`config.mk`:
```
export PLATFORM = ihp-sg13g2
export DESIGN_NAME = lupdate
export DESIGN_NICKNAME = d
export VERILOG_FILES = /design/src/rtl/lcm_pkg.sv /design/src/rtl/lupdate_pipe.sv /design/src/rtl/lupdate.sv
export SDC_FILE = /design/constraint.sdc
export NUM_CORES = 1
export LEC_CHECK = 0
export CAP_MARGIN = 10
export CORE_UTILIZATION = 47
export CTS_CLUSTER_DIAMETER = 150
export DETAILED_ROUTE_END_ITERATION = 7
export DONT_BUFFER_PORTS = 1
export GPL_ROUTABILITY_DRIVEN = 0
export PLACE_DENSITY = 0.67
export SETUP_SLACK_MARGIN = 0.1
export SYNTH_ARGS = -nofsm -noshare
export SYNTH_HDL_FRONTEND = slang
export SYNTH_HIERARCHICAL = 1
export SYNTH_SLANG_ARGS = --single-unit
export TNS_END_PERCENT = 10
```
`constraint.sdc`:
```
create_clock -name clk -period 3.9 [get_ports clk]
set_input_delay 0.195 -clock clk [delete_from_list [all_inputs] [get_ports clk]]
set_output_delay 0.195 -clock clk [all_outputs]
set_load 0.05 [all_outputs]
```
`src/rtl/lcm_pkg.sv`:
```
// Shared constants and types for the local control path: word header codes,
// beacon field positions and the pipeline stage record.
package lcm_pkg;

    localparam int W_DATA = 134;

    localparam logic [1:0] HDR_FIRST = 2'b01;
    localparam logic [1:0] HDR_MID   = 2'b11;
    localparam logic [1:0] HDR_LAST  = 2'b10;

    localparam logic [15:0] PTP_ETHERTYPE = 16'h88f7;

    localparam logic [3:0] MSG_REPORT = 4'hF;
    localparam logic [3:0] MSG_ACK    = 4'hE;
    localparam logic [3:0] MSG_UPDATE = 4'hD;

    localparam logic [3:0] ETH_WORD    = 4'd2;
    localparam logic [3:0] BEACON_WORD = 4'd6;

    localparam logic [47:0] CNC_MAC = 48'h010203040506;

    localparam int HDR_HI   = 133;
    localparam int HDR_LO   = 132;
    localparam int DMAC_HI  = 127;
    localparam int DMAC_LO  = 80;
    localparam int ETYPE_HI = 31;
    localparam int ETYPE_LO = 16;
    localparam int MSG_HI   = 11;
    localparam int MSG_LO   = 8;

    localparam int BCN_MAC_HI = 127;
    localparam int BCN_MAC_LO = 80;
    localparam int BCN_DIR    = 79;
    localparam int BCN_TB_HI  = 63;
    localparam int BCN_TB_LO  = 32;
    localparam int BCN_TS_HI  = 31;
    localparam int BCN_TS_LO  = 0;

    typedef struct packed {
        logic              wr;
        logic [W_DATA-1:0] data;
        logic              valid;
        logic              valid_wr;
        logic              drop;
    } stage_t;

    typedef enum logic [1:0] {
        ST_IDLE,
        ST_PASS,
        ST_DROP
    } parse_state_e;

    function automatic logic [3:0] idx_inc(input logic [3:0] idx);
        return (idx == 4'hF) ? idx : idx + 4'd1;
    endfunction

endpackage

```
`src/rtl/lupdate_pipe.sv`:
```
// Three-stage delay line; each stage carries a drop bit that can be set
// retroactively on the two younger stages once a packet is classified.
module lupdate_pipe
    import lcm_pkg::*;
(
    input  logic              clk,
    input  logic              rst_n,
    input  logic              in_wr,
    input  logic [W_DATA-1:0] in_data,
    input  logic              in_valid,
    input  logic              in_valid_wr,
    input  logic              in_drop,
    input  logic              mark_drop,
    output logic              out_wr,
    output logic [W_DATA-1:0] out_data,
    output logic              out_valid,
    output logic              out_valid_wr
);

    stage_t stage_q [3];
    stage_t stage_d [3];

    always_comb begin
        stage_d[0].wr       = in_wr;
        stage_d[0].data     = in_data;
        stage_d[0].valid    = in_valid;
        stage_d[0].valid_wr = in_valid_wr;
        stage_d[0].drop     = in_drop;
        // stage 2 is already on the outputs this cycle, so only 0 and 1 can be marked
        stage_d[1]          = stage_q[0];
        stage_d[1].drop     = stage_q[0].drop | mark_drop;
        stage_d[2]          = stage_q[1];
        stage_d[2].drop     = stage_q[1].drop | mark_drop;
    end

    always_ff @(posedge clk or negedge rst_n) begin
        if (!rst_n) begin
            stage_q[0] <= '0;
            stage_q[1] <= '0;
            stage_q[2] <= '0;
        end else begin
            stage_q[0] <= stage_d[0];
            stage_q[1] <= stage_d[1];
            stage_q[2] <= stage_d[2];
        end
    end

    assign out_wr       = stage_q[2].wr & ~stage_q[2].drop;
    assign out_data     = stage_q[2].drop ? '0 : stage_q[2].data;
    assign out_valid    = stage_q[2].valid & ~stage_q[2].drop;
    assign out_valid_wr = stage_q[2].valid_wr & ~stage_q[2].drop;

endmodule

```
`src/rtl/lupdate.sv`:
```
// Beacon-update consumer: forwards traffic with fixed latency, swallows CNC
// update packets addressed to this node and commits their configuration.
//
// state   | meaning
// ST_IDLE | no packet open; waiting for a first word
// ST_PASS | inside a packet that is being forwarded
// ST_DROP | inside an update packet; words are swallowed
module lupdate
    import lcm_pkg::*;
#(
    parameter logic [31:0] DFLT_TOKEN_BUCKET = 32'h0,
    parameter logic [31:0] DFLT_SLOT_PERIOD  = 32'd1000,
    parameter logic [3:0]  UPD_MSG_TYPE      = MSG_UPDATE
) (
    input  logic               clk,
    input  logic               rst_n,
    input  logic               in_data_wr,
    input  logic [W_DATA-1:0]  in_data,
    input  logic               in_data_valid,
    input  logic               in_data_valid_wr,
    input  logic [47:0]        in_local_mac_id,
    output logic               out_data_wr,
    output logic [W_DATA-1:0]  out_data,
    output logic               out_data_valid,
    output logic               out_data_valid_wr,
    output logic               beacon_update_master,
    output logic               direction,
    output logic [31:0]        token_bucket_para,
    output logic [47:0]        direct_mac_addr,
    output logic [31:0]        time_slot_period,
    output logic [31:0]        upd_cnt,
    output logic [31:0]        upd_err_cnt
);

    parse_state_e state_q, state_d;
    logic [3:0]   idx_q, idx_d;
    logic [47:0]  sh_mac_q, sh_mac_d, mac_q, mac_d;
    logic         sh_dir_q, sh_dir_d, dir_q, dir_d;
    logic [31:0]  sh_tb_q, sh_tb_d, tb_q, tb_d;
    logic [31:0]  sh_ts_q, sh_ts_d, ts_q, ts_d;
    logic         bum_q, bum_d;
    logic [31:0]  cnt_q, cnt_d, err_q, err_d;

    logic [1:0]   hdr;
    logic         is_first, is_last, hdr_match, drop_in, mark;
    logic [3:0]   cur_idx;

    always_comb begin
        hdr       = in_data[HDR_HI:HDR_LO];
        is_first  = in_data_wr && (hdr == HDR_FIRST);
        is_last   = in_data_wr && (hdr == HDR_LAST);
        cur_idx   = is_first ? 4'd0 : idx_q;
        hdr_match = (in_data[DMAC_HI:DMAC_LO] == in_local_mac_id)
                 && (in_data[ETYPE_HI:ETYPE_LO] == PTP_ETHERTYPE)
                 && (in_data[MSG_HI:MSG_LO] == UPD_MSG_TYPE);

        state_d  = state_q;
        idx_d    = idx_q;
        drop_in  = 1'b0;
        mark     = 1'b0;
        sh_mac_d = sh_mac_q;
        sh_dir_d = sh_dir_q;
        sh_tb_d  = sh_tb_q;
        sh_ts_d  = sh_ts_q;
        mac_d    = mac_q;
        dir_d    = dir_q;
        tb_d     = tb_q;
        ts_d     = ts_q;
        bum_d    = bum_q;
        cnt_d    = cnt_q;
        err_d    = err_q;

        if (in_data_wr)
            idx_d = is_first ? 4'd1 : idx_inc(idx_q);

        // a first word always restarts parsing, abandoning any open update
        if (is_first) begin
            state_d = ST_PASS;
        end else begin
            case (state_q)
                ST_PASS: begin
                    if (in_data_wr && cur_idx == ETH_WORD && hdr_match) begin
                        drop_in = 1'b1;
                        mark    = 1'b1;
                        state_d = ST_DROP;
                        if (is_last) begin
                            err_d   = err_q + 32'd1;
                            state_d = ST_IDLE;
                        end
                    end else if (is_last) begin
                        state_d = ST_IDLE;
                    end
                end
                ST_DROP: begin
                    drop_in = 1'b1;
                    if (in_data_wr && cur_idx == BEACON_WORD) begin
                        sh_mac_d = in_data[BCN_MAC_HI:BCN_MAC_LO];
                        sh_dir_d = in_data[BCN_DIR];
                        sh_tb_d  = in_data[BCN_TB_HI:BCN_TB_LO];
                        sh_ts_d  = in_data[BCN_TS_HI:BCN_TS_LO];
                    end
                    if (is_last) begin
                        state_d = ST_IDLE;
                        // commit from the _d shadows so a last word at index 6 is captured too
                        if (cur_idx >= BEACON_WORD) begin
                            mac_d = sh_mac_d;
                            dir_d = sh_dir_d;
                            tb_d  = sh_tb_d;
                            ts_d  = sh_ts_d;
                            bum_d = ~bum_q;
                            cnt_d = cnt_q + 32'd1;
                        end else begin
                            err_d = err_q + 32'd1;
                        end
                    end
                end
                default: ;
            endcase
        end
    end

    always_ff @(posedge clk or negedge rst_n) begin
        if (!rst_n) begin
            state_q  <= ST_IDLE;
            idx_q    <= '0;
            sh_mac_q <= '0;
            sh_dir_q <= 1'b0;
            sh_tb_q  <= DFLT_TOKEN_BUCKET;
            sh_ts_q  <= DFLT_SLOT_PERIOD;
            mac_q    <= '0;
            dir_q    <= 1'b0;
            tb_q     <= DFLT_TOKEN_BUCKET;
            ts_q     <= DFLT_SLOT_PERIOD;
            bum_q    <= 1'b0;
            cnt_q    <= '0;
            err_q    <= '0;
        end else begin
            state_q  <= state_d;
            idx_q    <= idx_d;
            sh_mac_q <= sh_mac_d;
            sh_dir_q <= sh_dir_d;
            sh_tb_q  <= sh_tb_d;
            sh_ts_q  <= sh_ts_d;
            mac_q    <= mac_d;
            dir_q    <= dir_d;
            tb_q     <= tb_d;
            ts_q     <= ts_d;
            bum_q    <= bum_d;
            cnt_q    <= cnt_d;
            err_q    <= err_d;
        end
    end

    lupdate_pipe u_pipe (
        .clk          (clk),
        .rst_n        (rst_n),
        .in_wr        (in_data_wr),
        .in_data      (in_data),
        .in_valid     (in_data_valid),
        .in_valid_wr  (in_data_valid_wr),
        .in_drop      (drop_in),
        .mark_drop    (mark),
        .out_wr       (out_data_wr),
        .out_data     (out_data),
        .out_valid    (out_data_valid),
        .out_valid_wr (out_data_valid_wr)
    );

    assign beacon_update_master = bum_q;
    assign direction            = dir_q;
    assign token_bucket_para    = tb_q;
    assign direct_mac_addr      = mac_q;
    assign time_slot_period     = ts_q;
    assign upd_cnt              = cnt_q;
    assign upd_err_cnt          = err_q;

endmodule

```
Word level (Yosys, flattened, before mapping). Index checks and enable logic that the tools add are counted.

Bitwise logic cells: 8. Reductions and logical operators: 13. Muxes and demuxes: 23. Add/sub/neg operators: 3. Magnitude comparators: 1. Equality and inequality tests: 15.

Operators with widths (number): 32-bit two-way mux (6); 134-bit two-way mux (1); 32-bit by 1-bit adder with 32-bit output, second input constant (2); 32-bit case mux with 2 select lines (1); 48-bit == test (1); 48-bit two-way mux (1); 16-bit == test, second input constant (1); 4-bit two-way mux (3); 2-bit != test, second input constant (5); 4-bit == test, second input constant (2); 2-bit two-way mux (4); 1-bit logical AND (7); 6-bit AND reduction (1); 1-bit two-way mux (5); 4-bit by 1-bit adder with 4-bit output, second input constant (1); 2-bit by 1-bit == test with 1-bit output, second input constant (2); 2-bit == test, second input constant (2); 4-bit by 2-bit == test with 1-bit output, second input constant (1); 4-bit by 3-bit == test with 1-bit output, second input constant (1); 4-bit by 3-bit greater-or-equal comparator with 1-bit output, second input constant (1); 2-bit case mux with 2 select lines (1); 2-bit AND reduction (2); 4-bit AND reduction (1); 1-bit AND (3); 5 further kinds (8).

Register bits after elaboration: 711. Output and inout port bits: 315.

Logic depth before layout (Yosys ltp). Gate-level depths: netlist of run 1.

Word-level depth: 10. Mapped depth: 12. Gate-level depth less buffers: 7.

By module. Netlist of run 1, hierarchy kept.

By module, submodules not included: lupdate (instances 1, area each 24987.5 µm², cells each 1291); lupdate_pipe (instances 1, area each 21918.0 µm², cells each 568).

Worst setup path after synthesis of run 1. OpenSTA, ideal clock, no wires.

Kind: reg2reg. From: reg cnt_q[10], in the netlist upd_cnt[10]. To: reg cnt_q[30], in the netlist upd_cnt[30]. Setup slack: 2166 ps. Arrival: 1605 ps. Path buffers: 1. Period minus slack after synthesis: 1734 ps. Stages on the path, launching flop included: 9. Library setup time: 130 ps. Cell sequence: dfrbpq_1 > and4_1 > and4_1 > and4_1 > buf_8 > nand4_1 > nor4_2 > nand4_1 > xnor2_1.

Word-level cells in the longest chain between the ends: 1.

RTL lines: start, declared (RTL line lupdate.sv:42) `logic [31:0] cnt_q, cnt_d, err_q, err_d;`; start signal, assigned (RTL line lupdate.sv:149) `cnt_q <= cnt_d;`; 32-bit by 1-bit adder with 32-bit output (RTL line lupdate.sv:111) `cnt_d = cnt_q + 32'd1;`.

Every way passes these cells. A chain may end at the register's enable or synchronous reset.

Worst setup path after layout of run 1.
From: reg idx_q[2]. To: reg err_q[22], in the netlist upd_err_cnt[22].

Word-level cells in the longest chain between the ends: 6. Elaborated cells on any way between the ends: 8. Classes of those cells: order compare: 1; eq/ne: 3; mux: 1; reduce/logical: 3.

RTL lines: start, declared (RTL line lupdate.sv:36) `logic [3:0] idx_q, idx_d;`; start signal, assigned (RTL line lupdate.sv:139) `idx_q <= idx_d;`; 4-bit two-way mux (*) (RTL line lupdate.sv:52) `cur_idx = is_first ? 4'd0 : idx_q;`; branches (longest 4 deep; another with 4-bit by 3-bit greater-or-equal comparator with 1-bit output); 6-bit AND reduction (no source line) (*); end signal, assigned (RTL line lupdate.sv:150) `err_q <= err_d;`; end, declared (RTL line lupdate.sv:42).

Mark *: on every way between the ends.

==> results of run 1 <==
[layer usage]
metal | global-route usage | part of all wire | vias to the layer above | wire, µm
Metal2 | 0.210 | 0.47 | 6987 | 44600
Metal3 | 0.178 | 0.51 | 237 | 48000
Metal4 | 0.00294 | 0.019 | 14 | 1820
Metal5 | 0.000363 | 0.00084 | - | 79
Metal1 | - | - | 7387 | -
[cells in the final DEF, fill, tap and decap left out, types with 56 or more instances in the layout]
cell type	synthesis	final
dfrbpq_1	711	711
dlygate4sd3_1	0	147
nand2_1	146	146
and2_1	112	112
buf_1	61	121
a21oi_1	118	118
nor2b_1	144	144
o21ai_1	127	127
mux2_1	107	107
buf_16	1	114
xor2_1	56	56
[what timing repair did]
item,4_1_cts,5_1_grt
hold buffers,139,9
endpoints found under the hold margin,358,79
setup endpoints to repair,0,0
[worst min path at each step]
| stage | startpoint | end | slack [ps] |
|---|---|---|---|
| final | in_data[31] | time_slot_period[31]$_DFFE_PN0P_ | 50 |
| after global routing | in_data[31] | time_slot_period[31]$_DFFE_PN0P_ | 20 |
| after CTS | in_data[60] | token_bucket_para[28]$_DFFE_PN0P_ | 3 |
| after detailed placement | u_pipe/stage_d[253]$_DFF_PN0_ | u_pipe/stage_d[115]$_DFF_PN0_ | 180 |
| after global placement | u_pipe/stage_d[109]$_DFF_PN0_ | u_pipe/stage_q[109]$_DFF_PN0_ | 180 |
| after floorplan | u_pipe/stage_d[238]$_DFF_PN0_ | u_pipe/stage_d[100]$_DFF_PN0_ | 180 |
[area by class of cell]
cell class	count	area, µm²
inverters	42	229
fillers	4729	44400
clock buffers	113	5130
repair buffers	275	3410
flip-flops and latches	711	34800
clock inverters	1	5.44
diodes	25	136
multi-input cells	1007	10800
[registers in the layout, indices dropped and copies added, names as in the netlist, 48 cells and up]
| register | flops |
|---|---|
| direct_mac_addr | 48 |
| sh_mac_q | 48 |
| u_pipe/stage_d | 274 |
| u_pipe/stage_q | 140 |
[logic make-up (layout without fill, tap and decap cells)]
kind of cell              after synthesis  count (layout)  synth area share
AOI/OAI and AO/OA                     258             258            0.0505
xor gates and xnor gates              102             102            0.0316
buffers and inverters                 141             431            0.0280
DFF                                   711             711             0.743
muxes                                 107             107            0.0414
other                                   0              25                 0
and+or+nand+nor                       540             540             0.106
[cell usage after synthesis]
master    instances
and2_1          112
nor4_1           13
nor3_1           13
nand2_1         146
buf_4             3
nand4_1          25
nor3_2            3
and4_1            4
xnor2_1          46
buf_2            17
buf_8            17
o21ai_1         127
and3_1            5
a21oi_2           1
nor2_1           19
nand2b_1          5
mux2_1          107
xor2_1           56
a21oi_1         118
or2_1             3
a22oi_1          12
buf_16            1
dfrbpq_1        711
buf_1            61
or4_1             1
nor2b_1         144
inv_1            42
nor4_2           17
nand3_1          25
nand3b_1          5
[where the power goes]
group	switching, W	internal, W
registers	0.0000467	0.00996
clock network	0.00209	0.00420
logic	0.000413	0.000183
total	0.00255	0.0143
[worst register-to-register path, stage by stage (launching register included)]
cell	delay [ps]
dfrbpq_1	240
nand2b_1	110
nor4_1	510
nand4_1	240
nor4_1	600
a21oi_2	220
buf_1	200
buf_1	220
buf_1	220
nor4_2	190
xor2_1	130
[per-stage QoR]
stage	hold WS, ps	instances	worst slack [ps]	cell area, µm²	power [W]
2_1_floorplan	184	1859	2170	46900	0.0104
3_3_place_gp	184	1885	935	46700	0.0105
3_5_place_dp	184	1885	889	46700	0.0105
4_1_cts	2.78	2138	969	54100	0.0169
5_1_grt	19.7	2166	716	54500	0.0173
6_report	46.4	2174	888	54500	0.0169
==> reports/results.txt, run 1 <==
Postcts setup bufs -> 0
Dominant cell type by area after synthesis -> dfrbpq_1
Clock sink count -> 711
Reg2reg path depth -> 10
Global-route usage over all layers -> 0.0975
Most used cell, CP -> buf_1
Maximum fanout along the worst path -> 8
Power density cells -> 310 nW/µm²
Syn Nets -> 2046
Post-Synthesis Cell Area -> 46900 µm²
Crit path to -> upd_err_cnt[22]$_DFFE_PN0P_
Die ar. -> 123000 µm²
Yosys warns -> 4
Max-fanout violation count -> 5
R2R Path End -> upd_err_cnt[22]$_DFFE_PN0P_
Via count -> 14625
Leakage Power -> 3250 nW
Final Routed Wirelength -> 94.5 mm
Total of max-cap violations -> 0
Final setup viols -> 0
CP required -> 4090 ps
First-pass GRT wire length -> 133 mm
Antenna-violating nets left -> 0
Fmax -> 0.332 GHz
Routed vias/inst -> 6.73
Clk pin slew, worst setup/hold paths -> 20 ps
Crit path arrival time -> 3200 ps
Max-slew headroom -> 0.458
Rows -> 83
Largest net degree at the start of global routing -> 712
Area contributors post-synth -> dfrbpq_1, mux2_1, nor2b_1
WS Path Type -> flop to flop
FF-to-FF setup slack -> 890 ps
Reg-to-Reg Start -> idx_q[2]$_DFFE_PN0P_
Die W -> 351 µm
Htree depth -> 4
Clk_skew -> 44.0 ps
Mean routed wirelength per cell -> 43.5 µm
Largest delay contributor family on the critical path -> simple AND/OR/NAND/NOR gates
Final Cycle Share -> 0.772
Number of port buffers -> 0
CTS tree -> done
1st-iter DRT viols -> 779
CP endpoint kind -> flop
Die Span Y -> 351 µm
Critical-path cell list -> nand2b_1, nor4_1, nand4_1, nor4_1, a21oi_2, buf_1, buf_1, buf_1, nor4_2, xor2_1
Type of origin of the critical path -> flop
Period minus WS final -> 3010 ps
IO Pins -> 502
Initial antenna violation count -> 10
Yosys reg bits -> 711
Crit. path cell count -> 10
Detail Placement HPWL -> 65.8 mm
Final-stage net count -> 2330
Initial Utilization -> 0.474
CP peak stage delay -> 600 ps
CTS resizes -> 0
Clk root buf -> buf_16
RSZ-0062 raised after global routing -> false
Drt first pass iters -> 4
Post-synth top area share -> 0.743
HP Class -> input pin to flop
Clock latency on the worst-skew pair -> 360 ps
Mapped Cells -> 1859
Hold Path Depth -> 2
Worst path slowest cell -> nor4_1
Synthesis-to-finish area growth -> 16.2%
Max VDD drop -> 3.22 mV
Worst slew pin tran -> 1360 ps
CP Buf/Inv Count -> 3
Post-route DRC violation count -> 0
Final setup TNS -> 0 ps
Crit. Startpoint -> idx_q[2]$_DFFE_PN0P_
Vias in the first global route -> 15282
CTS buffer count -> 106
Status -> complete, but fails checks
Tap Cells -> 0
GR Overflow Total -> 0
Netlist cell types -> 30
Failing checks -> max-fanout violations
Max Slew Vio Count -> 0
Seq/Total Area, Yosys -> 0.743
Share of layout cells above drive strength 1 -> 0.0656
Syn Area/Cell -> 25.2 µm²
Core area -> 98900 µm²
Post-layout util -> 0.551
Count of final hold-check violations -> 0
Maximum clock path buffer count -> 3
No activity file was read; power rests on OpenSTA's default activity.
==> run 2, diff against run 1 <==
Settings changed: PLACE_DENSITY 0.67 to 0.69.
Clock period 3.9 ns to 2.45 ns, I/O delays scaled along.
==> reports/results.txt, run 2 (synthesis gave the netlist of run 1 again) <==
CTS resizes -> 0
Commonest non-fill, non-tap cell in the layout -> dfrbpq_1
CTS tree -> done
Failing checks -> max-fanout violations
Clk pin slew, worst setup/hold paths -> 30 ps
Max VDD drop -> 4.17 mV
Setup WS pre-CTS -> 333 ps
Maximum fanout along the worst path -> 7
Drt first pass iters -> 5
Via count -> 14780
Power density cells -> 493 nW/µm²
Final setup TNS -> 0 ps
WHS -> 45.5 ps
CP required -> 2650 ps
Tap Cells -> 0
Crit. Startpoint -> upd_err_cnt[2]$_DFFE_PN0P_
1st-iter DRT viols -> 927
Initial antenna violation count -> 8
Max Slew Vio Count -> 0
Vias in the first global route -> 15368
Reg-to-Reg Start -> upd_err_cnt[2]$_DFFE_PN0P_
Clock latency on the worst-skew pair -> 360 ps
WS Path Type -> flop to flop
Total of max-cap violations -> 0
Cell count after placement -> 1920
Mean routed wirelength per cell -> 43.0 µm
HP Class -> input pin to flop
Clk_skew -> 22.3 ps
First-pass GRT wire length -> 134 mm
Maximum clock path buffer count -> 3
Count of final hold-check violations -> 0
Postcts setup bufs -> 0
Max-slew headroom -> 0.463
IO Pins -> 502
Final Routed Wirelength -> 94.1 mm
RSZ-0062 raised after global routing -> false
Tot Pwr -> 0.0269 W
Global-route usage over all layers -> 0.0979
Final Non-Filler Cells -> 2188
Period minus WS final -> 2150 ps
Clk root buf -> buf_16
GR Overflow Total -> 0
Largest register FFs -> 274
Synthesis-to-finish area growth -> 16.4%
Final Cycle Share -> 0.878
Initial Utilization -> 0.474
Status -> complete, but fails checks
Rows -> 83
Final WS setup -> 298 ps
Type of origin of the critical path -> flop
Post-route DRC violation count -> 0
Fmax -> 0.465 GHz
Number of port buffers -> 0
Share of layout cells above drive strength 1 -> 0.0703
Die W -> 351 µm
Detail Placement HPWL -> 65.0 mm
Routed vias/inst -> 6.76
Leakage Power -> 3250 nW
Clock sink count -> 711
Die ar. -> 123000 µm²
Crit path arrival time -> 2350 ps
CTS buffer count -> 106
Most frequent cells in the layout -> dfrbpq_1, nand2_1, nor2b_1, buf_1, dlygate4sd3_1
Die Span Y -> 351 µm
Max-fanout violation count -> 5
Final-stage net count -> 2357
Largest net degree at the start of global routing -> 712
Worst slew pin tran -> 1350 ps
Core area -> 98900 µm²
Htree depth -> 4
CP endpoint kind -> flop
HP Start -> in_data[132]
Antenna-violating nets left -> 0
Final setup viols -> 0
-- run 2: worst max-delay path, cell delays in order (launching register included) --
cell      delay (ps)
dfrbpq_1         340
nand2_1          200
nor3_2           150
nand3_1          220
nor3_2           160
nand4_1          380
buf_1            260
nor4_2           170
xor2_1           140
-- run 2: power breakdown --
part | internal [W] | switching (W)
clock | 0.00669 | 0.00333
sequential | 0.0159 | 0.0000684
combinational | 0.000288 | 0.000664
-- run 2: metrics by stage --
step	util	area [µm²]
final	0.552	54600
after global routing	0.552	54600
after CTS	0.550	54400
after detailed placement	0.476	47100
after global placement	0.476	47100
after floorplan	-	46900
-- run 2: path summary, 6_finish.rpt --
| path | end | slack, ps | cells past startpoint |
|---|---|---|---|
| setup / recovery | upd_err_cnt[21]$_DFFE_PN0P_ | 300 | 8 |
| hold / removal | u_pipe/stage_q[276]$_DFF_PN0_ | 50 | 3 |
| setup reg to reg | upd_err_cnt[21]$_DFFE_PN0P_ | 300 | 8 |
| hold reg to reg | u_pipe/stage_q[82]$_DFF_PN0_ | 170 | 0 |
| max in group asynchronous | u_pipe/stage_q[37]$_DFF_PN0_ | 1240 | 1 |
| min in group asynchronous | upd_cnt[20]$_DFFE_PN0P_ | 450 | 2 |
-- run 2: cell type report --
cell class              count  area, µm²
fillers                  4684      44300
flip-flops and latches    711      34800
multi-input cells        1007      10800
clock buffers             113       5130
repair buffers            302       3610
inverters                  42        229
diodes                     12       65.3
clock inverters             1       5.44
-- run 2: per-layer routing --
layer,GRT usage,wire (µm)
Metal5,0,157
Metal4,0.000650,1680
Metal3,0.173,46400
Metal2,0.221,45800
-- run 2: repair_timing --
item,4_1_cts,5_1_grt
hold endpoints to repair,369,47
hold buffers,138,2
setup endpoints to repair,0,0
==> run 3, diff against run 2 <==
Settings changed: CELL_PAD_IN_SITES_DETAIL_PLACEMENT from default to 1, CELL_PAD_IN_SITES_GLOBAL_PLACEMENT from default to 2, CORE_UTILIZATION 47 to 40, PLACE_DENSITY 0.69 to 0.79.
==> reports/results.txt, run 3 (synthesis gave the netlist of run 1 again) <==
Post-layout util -> 0.489
Core area -> 116000 µm²
Global-route usage over all layers -> 0.0945
Post-route DRC violation count -> 0
Grt peak-use layer -> Metal2
Drt first pass iters -> 4
Count of final hold-check violations -> 0
Crit path arrival time -> 2290 ps
Final Non-Filler Cells -> 2390
GR Util Metal4 -> 0.00218
Detail Placement HPWL -> 78.8 mm
Failing checks -> max-fanout violations
R2R Path End -> upd_err_cnt[21]$_DFFE_PN0P_
Metal2 Routed Length -> 61.0 mm
Combinational Power Share -> 0.041
Hold Path Depth -> 3
First-pass GRT wire length -> 150 mm
Fmax -> 0.475 GHz
Clock sink count -> 711
Mean routed wirelength per cell -> 46.0 µm
Rows -> 90
Vias in the first global route -> 16706
CP required -> 2630 ps
Reg power frac -> 0.586
Initial Utilization -> 0.403
P_int -> 0.0229 W
Clock latency on the worst-skew pair -> 390 ps
HP Start -> in_data[133]
IO Pins -> 502
Status -> complete, but fails checks
Commonest non-fill, non-tap cell in the layout -> dfrbpq_1
Max VDD drop -> 5.39 mV
CTS buffer count -> 106
Leakage Power -> 3990 nW
1st-iter DRT viols -> 879
Final WS setup -> 345 ps
Reg2reg path depth -> 8
Max Slew Vio Count -> 0
Antenna-violating nets left -> 0
Die Span Y -> 377 µm
WS Path Type -> input pin to flop
Largest net degree at the start of global routing -> 26
Metal3 Use GR -> 0.147
Crit path to -> upd_err_cnt[21]$_DFFE_PN0P_
Htree depth -> 4
Clk pwr share -> 0.372
Via count -> 15979
Max-slew headroom -> 0.750
Final Cycle Share -> 0.859
Fillers -> 6731
Final-stage net count -> 2565
DR WL Metal3 -> 46.9 mm
Largest register FFs -> 274
Metal4 WL -> 1.81 mm
Period minus WS final -> 2100 ps
Final Routed Wirelength -> 110 mm
Clk pin slew, worst setup/hold paths -> 30 ps
Switching share of power -> 0.155
Area occupied by multi-input gates -> 10800 µm²
GR Overflow Total -> 0
HP Class -> input pin to flop
Total of max-cap violations -> 0
Clk_skew -> 69.6 ps
Initial antenna violation count -> 3
FF-to-FF setup slack -> 350 ps
FF/Latch Area -> 34800 µm²
CTS tree -> done
Cell count after placement -> 2039
Die ar. -> 142000 µm²
Worst slew pin tran -> 626 ps
Maximum fanout along the worst path -> 8
Routed vias/inst -> 6.69
Tap Cells -> 0
Final setup viols -> 0
Crit. Startpoint -> in_data[96]
Clk root buf -> buf_16
Switching power -> 0.00422 W
Setup WS pre-CTS -> -399 ps
Type of origin of the critical path -> input pin
Most frequent cells in the layout -> dfrbpq_1, buf_1, dlygate4sd3_1
GR Util Metal2 -> 0.237
Maximum clock path buffer count -> 3
CP endpoint kind -> flop
Max-fanout violation count -> 1
Share of layout cells above drive strength 1 -> 0.0663
Synthesis-to-finish area growth -> 21.3%
RSZ-0062 raised after global routing -> false
Die W -> 377 µm
Power density cells -> 477 nW/µm²
Number of port buffers -> 0
Reg-to-Reg Start -> idx_q[2]$_DFFE_PN0P_
[run 3: cell count changes in the layout (fill, tap and decap cells not counted), sizes merged]
cell,before,now
buf,276,400
antennanp,12,6
dlygate4sd3,139,223
[run 3: worst max-delay path, cell delays in order]
cell	delay (ps)
xor2_1	250
nor4_2	410
nand4_1	230
nor4_2	390
a21oi_2	300
buf_1	220
nor4_2	190
xor2_1	160
[run 3: how the worst min path moves through the flow]
stage                                          endpoint  slack (ps)
after global routing             state_q[0]$_DFFE_PN0P_        0.05
after CTS                        state_q[0]$_DFFE_PN0P_         0.1
final                            state_q[0]$_DFFE_PN0P_          60
after detailed placement  u_pipe/stage_d[211]$_DFF_PN0_         150
after floorplan           u_pipe/stage_d[139]$_DFF_PN0_         150
after global placement    u_pipe/stage_d[139]$_DFF_PN0_         160
[run 3: power by group through the flow]
stage | Sequential, W | Combinational [W] | Clock, W
3_5_place_dp | 0.0160 | 0.000844 | 0
4_1_cts | 0.0159 | 0.00104 | 0.0102
3_3_place_gp | 0.0160 | 0.000825 | 0
2_1_floorplan | 0.0160 | 0.000496 | 0
5_1_grt | 0.0159 | 0.00121 | 0.0107
6_report | 0.0159 | 0.00113 | 0.0101
[run 3: cell type report]
cell class	instances	share of cell area
flip-flops and latches	711	0.612
multi-input cells	1007	0.190
repair buffers	510	0.103
clock buffers	113	0.0901
inverters	42	0.00402
diodes	6	0.000574
clock inverters	1	0.0000957
[run 3: per-layer routing]
layer,vias to the layer above,part of all wire
Metal1,7850,-
Metal2,7923,0.56
Metal3,196,0.43
Metal4,10,0.016
Metal5,-,0.00066
[run 3: per-stage QoR]
stage / hold slack [ps] / setup TNS [ps] / cell area (µm²) / total power, W
after floorplan: 155 / 0 / 46900 / 0.0165
after global placement: 155 / -8690 / 48000 / 0.0168
after detailed placement: 155 / -8740 / 48000 / 0.0169
after CTS: 0.140 / 0 / 55400 / 0.0271
after global routing: 0.0542 / 0 / 56900 / 0.0278
final: 59.1 / 0 / 56900 / 0.0272
[run 3: timing repair]
item	CTS	global route
hold buffers	138	85
pin swaps	0	1
gates resized for setup	1	1
endpoints found under the setup margin	7	27
setup buffers	0	4
hold endpoints to repair	394	94
